--- config.mk ---
export PLATFORM = ihp-sg13g2
export DESIGN_NAME = cork_stock_manager
export DESIGN_NICKNAME = d
export VERILOG_FILES = /design/src/rtl/cork_pkg.sv /design/src/rtl/edge_rise_det.sv /design/src/rtl/cork_stock_manager.sv
export SDC_FILE = /design/constraint.sdc
export NUM_CORES = 1
export LEC_CHECK = 0
export BUFFER_PORTS_ARGS = -buffer_cell sg13g2_buf_2
export CORE_AREA = 18 18 81 84
export CTS_BUF_LIST = sg13g2_buf_2
export DETAILED_ROUTE_END_ITERATION = 12
export DIE_AREA = 0 0 99 102
export GPL_ROUTABILITY_DRIVEN = 1
export PLACE_DENSITY = 0.59
export SLEW_MARGIN = 20
export SYNTH_ARGS = -nofsm -noshare
export SYNTH_HDL_FRONTEND = slang
export SYNTH_SLANG_ARGS = --single-unit
--- constraint.sdc ---
create_clock -name clk -period 3.65 [get_ports clk]
set_input_delay 1.095 -clock clk [delete_from_list [all_inputs] [get_ports clk]]
set_output_delay 1.095 -clock clk [all_outputs]
set_load 0.01 [all_outputs]
--- src/rtl/cork_pkg.sv ---
// Shared definitions for the cork reservoir stock manager.
// Holds the FSM state encodings and the default reservoir sizing.
// Optional build macro used by the slice: CORK_BATCH_EN (batch refill adds).
package cork_pkg;

  // Default reservoir sizing
  localparam int unsigned CAP_DEF    = 15;
  localparam int unsigned LOW_TH_DEF = 5;
  localparam int unsigned CNT_W_DEF  = 4;

  // FSM state encodings (also exported on state_o)
  localparam int unsigned ST_W = 2;
  localparam logic [ST_W-1:0] ST_OK    = 2'b00;
  localparam logic [ST_W-1:0] ST_LOW   = 2'b01;
  localparam logic [ST_W-1:0] ST_FULL  = 2'b10;
  localparam logic [ST_W-1:0] ST_FAULT = 2'b11;

endpackage

--- src/rtl/edge_rise_det.sv ---
// One-bit rising-edge detector.
// Ports:
//   clk      - clock, rising edge
//   reset    - asynchronous, active-high; clears the history bit
//   i_sig    - level input
//   o_rise_c - combinational pulse: i_sig high now, low on the previous clock
module edge_rise_det (
  input  logic clk,
  input  logic reset,
  input  logic i_sig,
  output logic o_rise_c
);

  logic r_prev;

  // History of the input level, one clock behind
  always_ff @(posedge clk or posedge reset) begin
    if (reset) begin
      r_prev <= 1'b0;
    end else begin
      r_prev <= i_sig;
    end
  end

  assign o_rise_c = i_sig & ~r_prev;

endmodule

--- src/rtl/cork_stock_manager.sv ---
// Cork reservoir stock manager: counts corks added/dispensed, raises a refill
// request with hysteresis, and latches a sticky fault on under/overflow.
// Build macro: CORK_BATCH_EN - each add event adds LOW_TH corks (saturating)
//              instead of a single cork.
// Ports:
//   clk, reset  - clock (rising edge), asynchronous active-high reset
//   disp_in     - dispensed level; each rising edge removes one cork
//   add_in      - added level; each rising edge adds corks
//   clr_err     - operator acknowledge, releases the FAULT state
//   stock       - current cork count
//   cork_avail  - stock != 0
//   refill_req  - request more corks
//   full        - stock == CAP
//   err         - sticky underflow/overflow fault
//   state_o     - current FSM state (OK/LOW/FULL/FAULT)
module cork_stock_manager
  import cork_pkg::*;
#(
  parameter int unsigned CAP    = CAP_DEF,
  parameter int unsigned LOW_TH = LOW_TH_DEF,
  parameter int unsigned CNT_W  = CNT_W_DEF
) (
  input  logic             clk,
  input  logic             reset,
  input  logic             disp_in,
  input  logic             add_in,
  input  logic             clr_err,
  output logic [CNT_W-1:0] stock,
  output logic             cork_avail,
  output logic             refill_req,
  output logic             full,
  output logic             err,
  output logic [ST_W-1:0]  state_o
);

  localparam logic [CNT_W-1:0] CAP_C = CNT_W'(CAP);
  localparam logic [CNT_W-1:0] LOW_C = CNT_W'(LOW_TH);

  logic [CNT_W-1:0] r_stock;
  logic [ST_W-1:0]  r_state;
  logic             r_err;
  logic             r_full;
  logic             r_avail;
  logic             r_refill;

  logic             w_disp_rise;
  logic             w_add_rise;
  logic [CNT_W-1:0] w_after_disp;
  logic [CNT_W-1:0] w_stock_nxt;
  logic             w_underflow;
  logic             w_overflow;
  logic             w_err_set;
  logic [ST_W-1:0]  w_state_nxt;
  logic             w_err_nxt;
  logic             w_full_nxt;
  logic             w_avail_nxt;
  logic             w_refill_nxt;
`ifdef CORK_BATCH_EN
  logic [CNT_W:0]   w_sum;
`endif

  // Event detection on the dispenser levels
  edge_rise_det u_disp_det (
    .clk      (clk),
    .reset    (reset),
    .i_sig    (disp_in),
    .o_rise_c (w_disp_rise)
  );

  edge_rise_det u_add_det (
    .clk      (clk),
    .reset    (reset),
    .i_sig    (add_in),
    .o_rise_c (w_add_rise)
  );

  // Next stock: the dispense is applied first, then the add, so an add in the
  // same cycle as an underflowing dispense still counts.
  always_comb begin
    w_after_disp = r_stock;
    w_underflow  = 1'b0;
    w_overflow   = 1'b0;
`ifdef CORK_BATCH_EN
    w_sum        = '0;
`endif
    if (w_disp_rise) begin
      if (r_stock == '0) begin
        w_underflow = 1'b1;
      end else begin
        w_after_disp = r_stock - CNT_W'(1);
      end
    end
    w_stock_nxt = w_after_disp;
    if (w_add_rise) begin
      if (w_after_disp == CAP_C) begin
        w_overflow = 1'b1;
      end
`ifdef CORK_BATCH_EN
      w_sum = {1'b0, w_after_disp} + (CNT_W+1)'(LOW_TH);
      if (w_sum >= (CNT_W+1)'(CAP)) begin
        w_stock_nxt = CAP_C;
      end else begin
        w_stock_nxt = w_sum[CNT_W-1:0];
      end
`else
      if (!w_overflow) begin
        w_stock_nxt = w_after_disp + CNT_W'(1);
      end
`endif
    end
  end

  assign w_err_set = w_underflow | w_overflow;

  // Next state and next registered outputs, all judged on the next stock
  always_comb begin
    w_state_nxt = r_state;
    w_err_nxt   = r_err;
    case (r_state)
      ST_OK: begin
        if (w_stock_nxt < LOW_C) begin
          w_state_nxt = ST_LOW;
        end else if (w_stock_nxt == CAP_C) begin
          w_state_nxt = ST_FULL;
        end
      end
      ST_LOW: begin
        // Hysteresis: a low reservoir is refilled all the way up
        if (w_stock_nxt == CAP_C) begin
          w_state_nxt = ST_FULL;
        end
      end
      ST_FULL: begin
        if (w_stock_nxt < LOW_C) begin
          w_state_nxt = ST_LOW;
        end else if (w_stock_nxt < CAP_C) begin
          w_state_nxt = ST_OK;
        end
      end
      ST_FAULT: begin
        if (clr_err) begin
          w_err_nxt   = 1'b0;
          w_state_nxt = (w_stock_nxt < LOW_C) ? ST_LOW : ST_OK;
        end
      end
      default: begin
        w_state_nxt = ST_LOW;
      end
    endcase
    // A new fault wins over any transition, including an acknowledge
    if (w_err_set) begin
      w_state_nxt = ST_FAULT;
      w_err_nxt   = 1'b1;
    end
    w_full_nxt   = (w_stock_nxt == CAP_C);
    w_avail_nxt  = (w_stock_nxt != '0);
    w_refill_nxt = (w_state_nxt == ST_LOW) ||
                   ((w_state_nxt == ST_FAULT) && (w_stock_nxt < LOW_C));
  end

  // State and output registers
  always_ff @(posedge clk or posedge reset) begin
    if (reset) begin
      r_stock  <= '0;
      r_state  <= ST_LOW;
      r_err    <= 1'b0;
      r_full   <= 1'b0;
      r_avail  <= 1'b0;
      r_refill <= 1'b1;
    end else begin
      r_stock  <= w_stock_nxt;
      r_state  <= w_state_nxt;
      r_err    <= w_err_nxt;
      r_full   <= w_full_nxt;
      r_avail  <= w_avail_nxt;
      r_refill <= w_refill_nxt;
    end
  end

  assign stock      = r_stock;
  assign state_o    = r_state;
  assign err        = r_err;
  assign full       = r_full;
  assign cork_avail = r_avail;
  assign refill_req = r_refill;

endmodule

==> results of run 1 <==
power groups by stage:
stage          combinational [mW]  clock [mW]  sequential (mW)
4_1_cts                     0.146      0.0430            0.250
3_3_place_gp                0.144           0            0.253
2_1_floorplan              0.0862           0            0.258
3_5_place_dp                0.145           0            0.254
6_report                    0.145      0.0418            0.250
5_1_grt                     0.162      0.0474            0.254
cells in the mapped netlist:
cell type / instances
o21ai_1: 13
dfrbpq_1: 12
a21oi_1: 7
inv_1: 6
nand2_1: 6
nand3_1: 3
nor2_1: 3
nor2b_1: 3
a21o_1: 2
and2_1: 2
buf_1: 2
nand4_1: 2
nor3_1: 2
a221oi_1: 1
a22oi_1: 1
and3_1: 1
buf_8: 1
nand2b_1: 1
nand2b_2: 1
nand3b_1: 1
nor2b_2: 1
nor4_2: 1
or4_1: 1
kinds of logic after synthesis:
logic type	share of synthesized area [%]
buf+inv	6.07
simple gates	23.6
compound gates	19.9
flops	50.4
state kept, by name (all words and copies together), names as in the netlist:
signal and cells:
u_add_det.r_prev 1, u_disp_det.r_prev 1, err 1, full 1
refill_req 1, state_o 2, stock 4, cork_avail 1
per-layer routing:
metal	up-vias	global-route usage (%)
Metal2	253	8.74
Metal1	303	-
Metal3	8	3.68
Metal5	-	0
Metal4	0	0
area by class of cell:
class | count | area [sq um] | share of cell area (%)
sequential | 12 | 588 | 44.6
multi-input combinational | 52 | 508 | 38.5
timing repair buffer | 19 | 163 | 12.4
inverter | 6 | 32.7 | 2.48
clock buffer | 3 | 27.2 | 2.06
how the worst max path moves through the flow:
| stage | startpoint | slack (ns) | end | cells after the start |
|---|---|---|---|---|
| floorplan | add_in | 1.67 | refill_req$_DFF_PP1_ | 6 |
| global placement | add_in | 1.58 | refill_req$_DFF_PP1_ | 6 |
| detailed placement | add_in | 1.53 | refill_req$_DFF_PP1_ | 6 |
| CTS | add_in | 1.71 | refill_req$_DFF_PP1_ | 6 |
| global route | add_in | 1.59 | refill_req$_DFF_PP1_ | 6 |
| finish | add_in | 1.70 | refill_req$_DFF_PP1_ | 6 |
==> impl_metrics.tcl, run 1 <==
set metrics [dict create \
    outcome "complete, no violations" \
    hold_buffers 0 \
    p_switching_mw 0.130 \
    initial_core_util_pct 29.1 \
    mostFrequentLayoutCells "17 x buf_2, 13 x o21ai_1, 12 x dfrbpq_1" \
    drtIter0Drc 32 \
    core-area_sq_mm 0.00401 \
    io_buffers 14 \
    cp.arrival_ns 2.00 \
    ys_seq_area_share_pct 50.4 \
    critical_path.startpoint_type "input pin" \
    p_leak_nw 173 \
    report.final.slew_viol_count 0 \
    antenna_found_initial 0 \
    drive_gt1_share_pct 21.7 \
    r2r_end "refill_req$_DFF_PP1_" \
    htree_num_levels 1 \
    grt_max_degree 9 \
    gp_congestion 0.436 \
    fin_nets 99 \
    yosys_warnings 1 \
    maxCapViolations 0 \
    routed-wl-metal4_microns 25 \
    whs_ns 0.321 \
    cts_root_buf "buf_2" \
    clkSlewWorstSetupHoldPaths_ns 0.06 \
    skew_ns 0.00305 \
    finalSetupViolations 0 \
    endpoint_kind "register" \
    p_per_area_mw_per_mm2 331 \
    cpMaxStageDelayCell "nand4_1" \
    clock.fmax_mhz 513 \
    cts_resized 0 \
    synth_top_area_cell "dfrbpq_1" \
    worst-path-max-fanout 5 \
    hold_viol 0 \
    clockPowerShare_pct 9.6 \
    gr-total-overflow 0 \
    worstHoldStart "err$_DFFE_PP0P_" \
    drc_errors 0 \
    grt_setup_unrepaired "false" \
    num_tap_cells 0 \
    syn-cell-area_sq_mm 0.00117 \
    synth_area_per_cell_sq_um 16.0 \
    synth_top_area_share_pct 50.4 \
    synth_area_leaders "dfrbpq_1 50%, o21ai_1 10%, a21oi_1 5.4%" \
    hold_path_class "register to register" \
    vias 564 \
    fin_area_sq_mm 0.00132 \
    crit_family "simple AND/OR/NAND/NOR gates" \
    netSwitchingFraction_pct 29.8 \
    dp_worst_setup_slack_ns 1.53 \
    dpl-instance-area_sq_mm 0.00129 \
    synth_cells 73 \
    vdd_ir_drop_max_mv 0.992 \
    whs_endpoint "err$_DFFE_PP0P_" \
    p_total_mw 0.437 \
    firstDrtPassIters 5 \
    p_seq_share_pct 57.3 \
    setup_tns_ns 0 \
    cts_setup_buffers 0 \
    vias_per_cell 6.13 \
    dp_hpwl_microns 1620 \
    synth_seq_cells 12 \
    cts_tree "built" \
    wl_metal2_microns 1200 \
    cts_buffers 3 \
    fin_ws_ns 1.70 \
    grt_pass1_wl_microns 3280 \
    area_growth_pct 13.1 \
    worst_skew_pair.late_latency_ns 0.17 \
    required_ns 3.70 \
    grt_usage_pct 2.97 \
    tightestPinTransition_ns 0.312 \
    diodes 0 \
    crit_buf_inv 1 \
    fp.dieW_microns 99 \
    wl_metal3_microns 815 \
    num_rows 17 \
    final_antenna_net_count 0 \
    fin_util_pct 32.9 \
    r2r_start "stock[1]$_DFF_PP0_" \
    fillers 269 \
    worstSetupPathType "input pin to register" \
    reg2reg_depth 5 \
    drv_fanout 0 \
    highest_layer "Metal4" \
    power_frac_comb_pct 33.1 \
    crit_chain "buf_2, nor2b_2, nand4_1, o21ai_1, or4_1, and2_1" \
    max_stage_delay_ns 0.29 \
    io-pin-count 15 \
    wl_per_cell_microns 22.1 \
    ys_types 23 \
    final_cells 92 \
    cts.path.max_buffers 2 \
    min_period_ns 1.95 \
    fin_crit_sh_pct 53.4 \
    whs_path_depth 1 \
    design.die.area_sq_mm 0.0101 \
    grt_pass1_vias 511 \
    slew_headroom_pct 87.6 \
    die_h_microns 102 \
    routed_wl_microns 2040 \
    reg2reg_slack_ns 2.41 \
    final_common_cell "buf_2" \
    internal_power_mw 0.306 \
    clock_sinks 12 \
    dp_cells 89 \
    synth_nets 78 \
]
(Power assumes the default switching activity.)
==> run 2, diff against run 1 <==
PLACE_DENSITY = 0.61   (was 0.59)
clock period = 1.7 ns   (was 3.65 ns; I/O delays follow)
==> run 2 against run 1 <==
Effect of this change: combinational power is 110% higher; largest power group unchanged; cell count grew 1.1%; sequential share of layout area fell by 0.24 points; critical endpoint unchanged; setup slack got worse by 1.3 ns; sequential power increased by 120%; clock power grew 110%.
==> impl_metrics.tcl, run 2 (same netlist as run 1, synthesis figures left out) <==
set metrics [dict create \
    outcome "complete, no violations" \
    area_growth_pct 13.7 \
    grt_pass1_vias 571 \
    clock_sinks 12 \
    p_leak_nw 170 \
    maxCapViolations 0 \
    use_metal3_pct 4.35 \
    slew_headroom_pct 87.2 \
    grt_pass1_wl_microns 3410 \
    drive_gt1_share_pct 21.5 \
    cpMaxStageDelayCell "nor4_2" \
    worst_skew_pair.late_latency_ns 0.17 \
    grt_max_degree 9 \
    design.die.area_sq_mm 0.0101 \
    hold_buffers 0 \
    use_metal4_pct 0 \
    r2r_start "stock[1]$_DFF_PP0_" \
    fin_nets 100 \
    multi_input_area_sq_um 508 \
    fp.dieW_microns 99 \
    worstSetupPathType "input pin to register" \
    num_rows 17 \
    antenna_found_initial 0 \
    report.final.slew_viol_count 0 \
    grt_setup_unrepaired "false" \
    tightestPinTransition_ns 0.321 \
    dp_hpwl_microns 1650 \
    fin_crit_sh_pct 77.4 \
    cts_resized 0 \
    wl_per_cell_microns 22.5 \
    initial_core_util_pct 29.1 \
    final_common_cell "buf_2" \
    gr-total-overflow 0 \
    htree_num_levels 1 \
    p_total_mw 0.942 \
    drv_fanout 0 \
    io-pin-count 15 \
    clkSlewWorstSetupHoldPaths_ns 0.07 \
    fin_ws_ns 0.385 \
    max_stage_delay_ns 0.20 \
    reg2reg_slack_ns 0.59 \
    dp_worst_setup_slack_ns 0.214 \
    hold_path_class "register to register" \
    gp_congestion 0.451 \
    cp-endpoint "refill_req$_DFF_PP1_" \
    fillers 273 \
    finalSetupViolations 0 \
    critical_path.startpoint_type "input pin" \
    hold_viol 0 \
    final_antenna_net_count 0 \
    whs_ns 0.317 \
    vias 576 \
    io_buffers 14 \
    largest_register_ffs 4 \
    cts.path.max_buffers 2 \
    setup_tns_ns 0 \
    cp.arrival_ns 1.37 \
    drc_errors 0 \
    min_period_ns 1.31 \
    routed_wl_microns 2090 \
    vias_per_cell 6.19 \
    num_tap_cells 0 \
    required_ns 1.76 \
    cts_tree "built" \
    p_per_area_mw_per_mm2 710 \
    grtUsagemetal2_pct 8.46 \
    r2r_end "refill_req$_DFF_PP1_" \
    cts_root_buf "buf_2" \
    regArea_sq_um 588 \
    drtIter0Drc 27 \
    clock.fmax_mhz 760 \
    cts_buffers 3 \
    endpoint_kind "register" \
    vdd_ir_drop_max_mv 2.88 \
    crit_chain "buf_2, nor2b_2, buf_1, nor2_1, nor4_2, or4_1, and2_1" \
    busiest_layer "Metal2" \
    diodes 0 \
    core-area_sq_mm 0.00401 \
    worstHoldStart "err$_DFFE_PP0P_" \
    reg2reg_depth 6 \
    grt_usage_pct 3.10 \
    firstDrtPassIters 4 \
    die_h_microns 102 \
    critPathLaunch "add_in" \
    skew_ns 0.00622 \
    worst-path-max-fanout 6 \
    mostFrequentLayoutCells "17 x buf_2, 13 x o21ai_1, 12 x dfrbpq_1" \
    cts_setup_buffers 0 \
]
-- run 2: layout make-up --
class                      count  area share (%)
timing repair buffer          20            12.9
sequential                    12            44.3
clock buffer                   3            2.05
inverter                       6            2.46
multi-input combinational     52            38.3
-- run 2: worst min path at each step --
stage,to,slack [ns],depth (start not counted)
finish,err$_DFFE_PP0P_,0.32,1
global route,err$_DFFE_PP0P_,0.34,1
CTS,err$_DFFE_PP0P_,0.32,1
detailed placement,err$_DFFE_PP0P_,0.30,1
global placement,err$_DFFE_PP0P_,0.30,1
floorplan,err$_DFFE_PP0P_,0.32,1
-- run 2: worst max-delay path: cells and delay by family --
| family | cells | cell delay [ns] |
|---|---|---|
| AND/OR/NAND/NOR | 5 | 0.65 |
| buffers and inverters | 2 | 0.21 |
-- run 2: metal layers --
metal   up-vias  wire, microns
Metal5        -              0
Metal4        0             48
Metal3       14            837
Metal2      255           1210
Metal1      307              -
-- run 2: report_power, final --
part | internal [mW] | switching [mW]
Sequential | 0.492 | 0.0536
Combinational | 0.131 | 0.177
Clock | 0.0352 | 0.0522
-- run 2: through the flow --
step	utilization, %	cells	instance area (sq um)
after global placement	32.4	90	1300
final	33.1	93	1330
after CTS	33.1	93	1330
after floorplan	-	73	1170
after detailed placement	32.4	90	1300
after global routing	33.1	93	1330
==> run 3, diff against run 2 <==
clock period = 1.1 ns   (was 1.7 ns; I/O delays follow)
==> run 3 against run 2 <==
Effect of this change: final area is 4.9% higher; clock power rose by 58%; register-to-register slack got worse by 0.44 ns; combinational power rose by 64%; sequential share of layout area down 2.1 points; cell count rose by 8.6%; utilization up 1.6 points; count of clock-buffer cells in the layout is the same; critical path type unchanged; critical endpoint unchanged; highest routed layer unchanged.
==> impl_metrics.tcl, run 3 (same netlist as run 1, synthesis figures left out) <==
set metrics [dict create \
    outcome "complete, no violations" \
    final_antenna_net_count 0 \
    design.die.area_sq_mm 0.0101 \
    critPathLaunch "add_in" \
    fin_area_sq_mm 0.00139 \
    mostFrequentLayoutCells "21 x buf_2, 13 x o21ai_1, 12 x dfrbpq_1" \
    regArea_sq_um 588 \
    min_period_ns 1.02 \
    setup_tns_ns 0 \
    worstSetupPathType "input pin to register" \
    p_per_area_mw_per_mm2 1060 \
    highest_layer "Metal4" \
    multi_input_area_sq_um 508 \
    worst_skew_pair.late_latency_ns 0.16 \
    grt_max_degree 9 \
    crit_chain "buf_2, nor2b_2, a21oi_1, nor4_2, or4_1, and2_1" \
    fin_util_pct 34.7 \
    grt_pass1_wl_microns 3610 \
    cts_tree "built" \
    antenna_found_initial 0 \
    initial_core_util_pct 29.1 \
    num_rows 17 \
    io-pin-count 15 \
    hold_viol 0 \
    area_growth_pct 19.3 \
    required_ns 1.16 \
    clock_sinks 12 \
    vias_per_cell 6.16 \
    routed-wl-metal4_microns 55 \
    routed_wl_microns 2150 \
    clock.fmax_mhz 981 \
    core-area_sq_mm 0.00401 \
    cp-endpoint "refill_req$_DFF_PP1_" \
    fin_nets 108 \
    max_stage_delay_ns 0.18 \
    fp.dieW_microns 99 \
    grt_usage_pct 3.18 \
    r2r_start "u_add_det.r_prev$_DFF_PP0_" \
    drv_fanout 0 \
    dpl-instance-area_sq_mm 0.00136 \
    hold_path_class "input pin to register" \
    cp.depth 6 \
    endpoint_kind "register" \
    cts_root_buf "buf_2" \
    grt_pass1_vias 595 \
    cts_resized 0 \
    reg2reg_depth 5 \
    vdd_ir_drop_max_mv 4.25 \
    hold_buffers 0 \
    cts_setup_buffers 0 \
    tightestPinTransition_ns 0.190 \
    gr-total-overflow 0 \
    grt_setup_unrepaired "false" \
    slew_headroom_pct 92.4 \
    cts.path.max_buffers 2 \
    crit_buf_inv 1 \
    final_common_cell "buf_2" \
    num_tap_cells 0 \
    vias 622 \
    gp_congestion 0.436 \
    drive_gt1_share_pct 23.8 \
    reg2reg_slack_ns 0.15 \
    p_leak_nw 166 \
    report.final.slew_viol_count 0 \
    diodes 0 \
    die_h_microns 102 \
    fin_crit_sh_pct 92.7 \
    cpMaxStageDelayCell "nor4_2" \
    maxCapViolations 0 \
    wl_metal3_microns 824 \
    finalSetupViolations 0 \
    wl_metal2_microns 1270 \
    clkSlewWorstSetupHoldPaths_ns 0.07 \
    firstDrtPassIters 4 \
    largest_register_ffs 4 \
    drtIter0Drc 60 \
    io_buffers 14 \
    p_total_mw 1.48 \
    fillers 275 \
    wl_per_cell_microns 21.3 \
    drc_errors 0 \
    skew_ns 0.00306 \
    crit_family "simple AND/OR/NAND/NOR gates" \
    r2r_end "refill_req$_DFF_PP1_" \
    critical_path.startpoint_type "input pin" \
    cts_buffers 3 \
    worst-path-max-fanout 8 \
    htree_num_levels 1 \
    dp_hpwl_microns 1770 \
    cp.arrival_ns 1.08 \
]
==> run 3: cell types whose count changed in the layout (fill, tap and decap cells not counted) <==
cell,delta
buf_1,+4
buf_2,+4
==> run 3: where the power goes <==
| group | switching (mW) | internal, mW |
|---|---|---|
| clock network | 0.0831 | 0.0546 |
| registers | 0.0741 | 0.761 |
| logic | 0.283 | 0.221 |
==> run 3: cell type report <==
cell class                      instances  share of cell area [%]
Clock buffer                            3                    1.96
Inverter                                6                    2.35
Multi-Input combinational cell         52                    36.5
Sequential cell                        12                    42.2
Timing Repair Buffer                   28                    16.9
==> run 3: worst min path at each step <==
stage | start | slack (ns) | end | depth (start not counted)
finish | add_in | 0.25 | u_add_det.r_prev$_DFF_PP0_ | 1
global route | add_in | 0.23 | u_add_det.r_prev$_DFF_PP0_ | 1
CTS | add_in | 0.24 | u_add_det.r_prev$_DFF_PP0_ | 1
detailed placement | err$_DFFE_PP0P_ | 0.31 | err$_DFFE_PP0P_ | 1
global placement | err$_DFFE_PP0P_ | 0.30 | err$_DFFE_PP0P_ | 1
floorplan | err$_DFFE_PP0P_ | 0.32 | err$_DFFE_PP0P_ | 1
==> run 3: per-stage QoR <==
step | worst slack [ns] | hold slack [ns] | cells
floorplan | -0.0968 | 0.317 | 73
global placement | -0.0784 | 0.304 | 98
detailed placement | -0.0958 | 0.306 | 98
CTS | 0.0524 | 0.243 | 101
global route | 0.0187 | 0.228 | 101
finish | 0.0807 | 0.249 | 101
==> run 3: layer usage <==
metal   global-route usage (%)  vias up
Metal5                       0        -
Metal4                       0        0
Metal3                    4.01       16
Metal2                    9.26      284
Metal1                       -      322
==> run 3: worst reg2reg max path, stage by stage (launching register included) <==
cell and delay [ns]:
dfrbpq_1 0.19, nor2b_2 0.13, a21oi_1 0.14, nor4_2 0.18, or4_1 0.13, and2_1 0.08
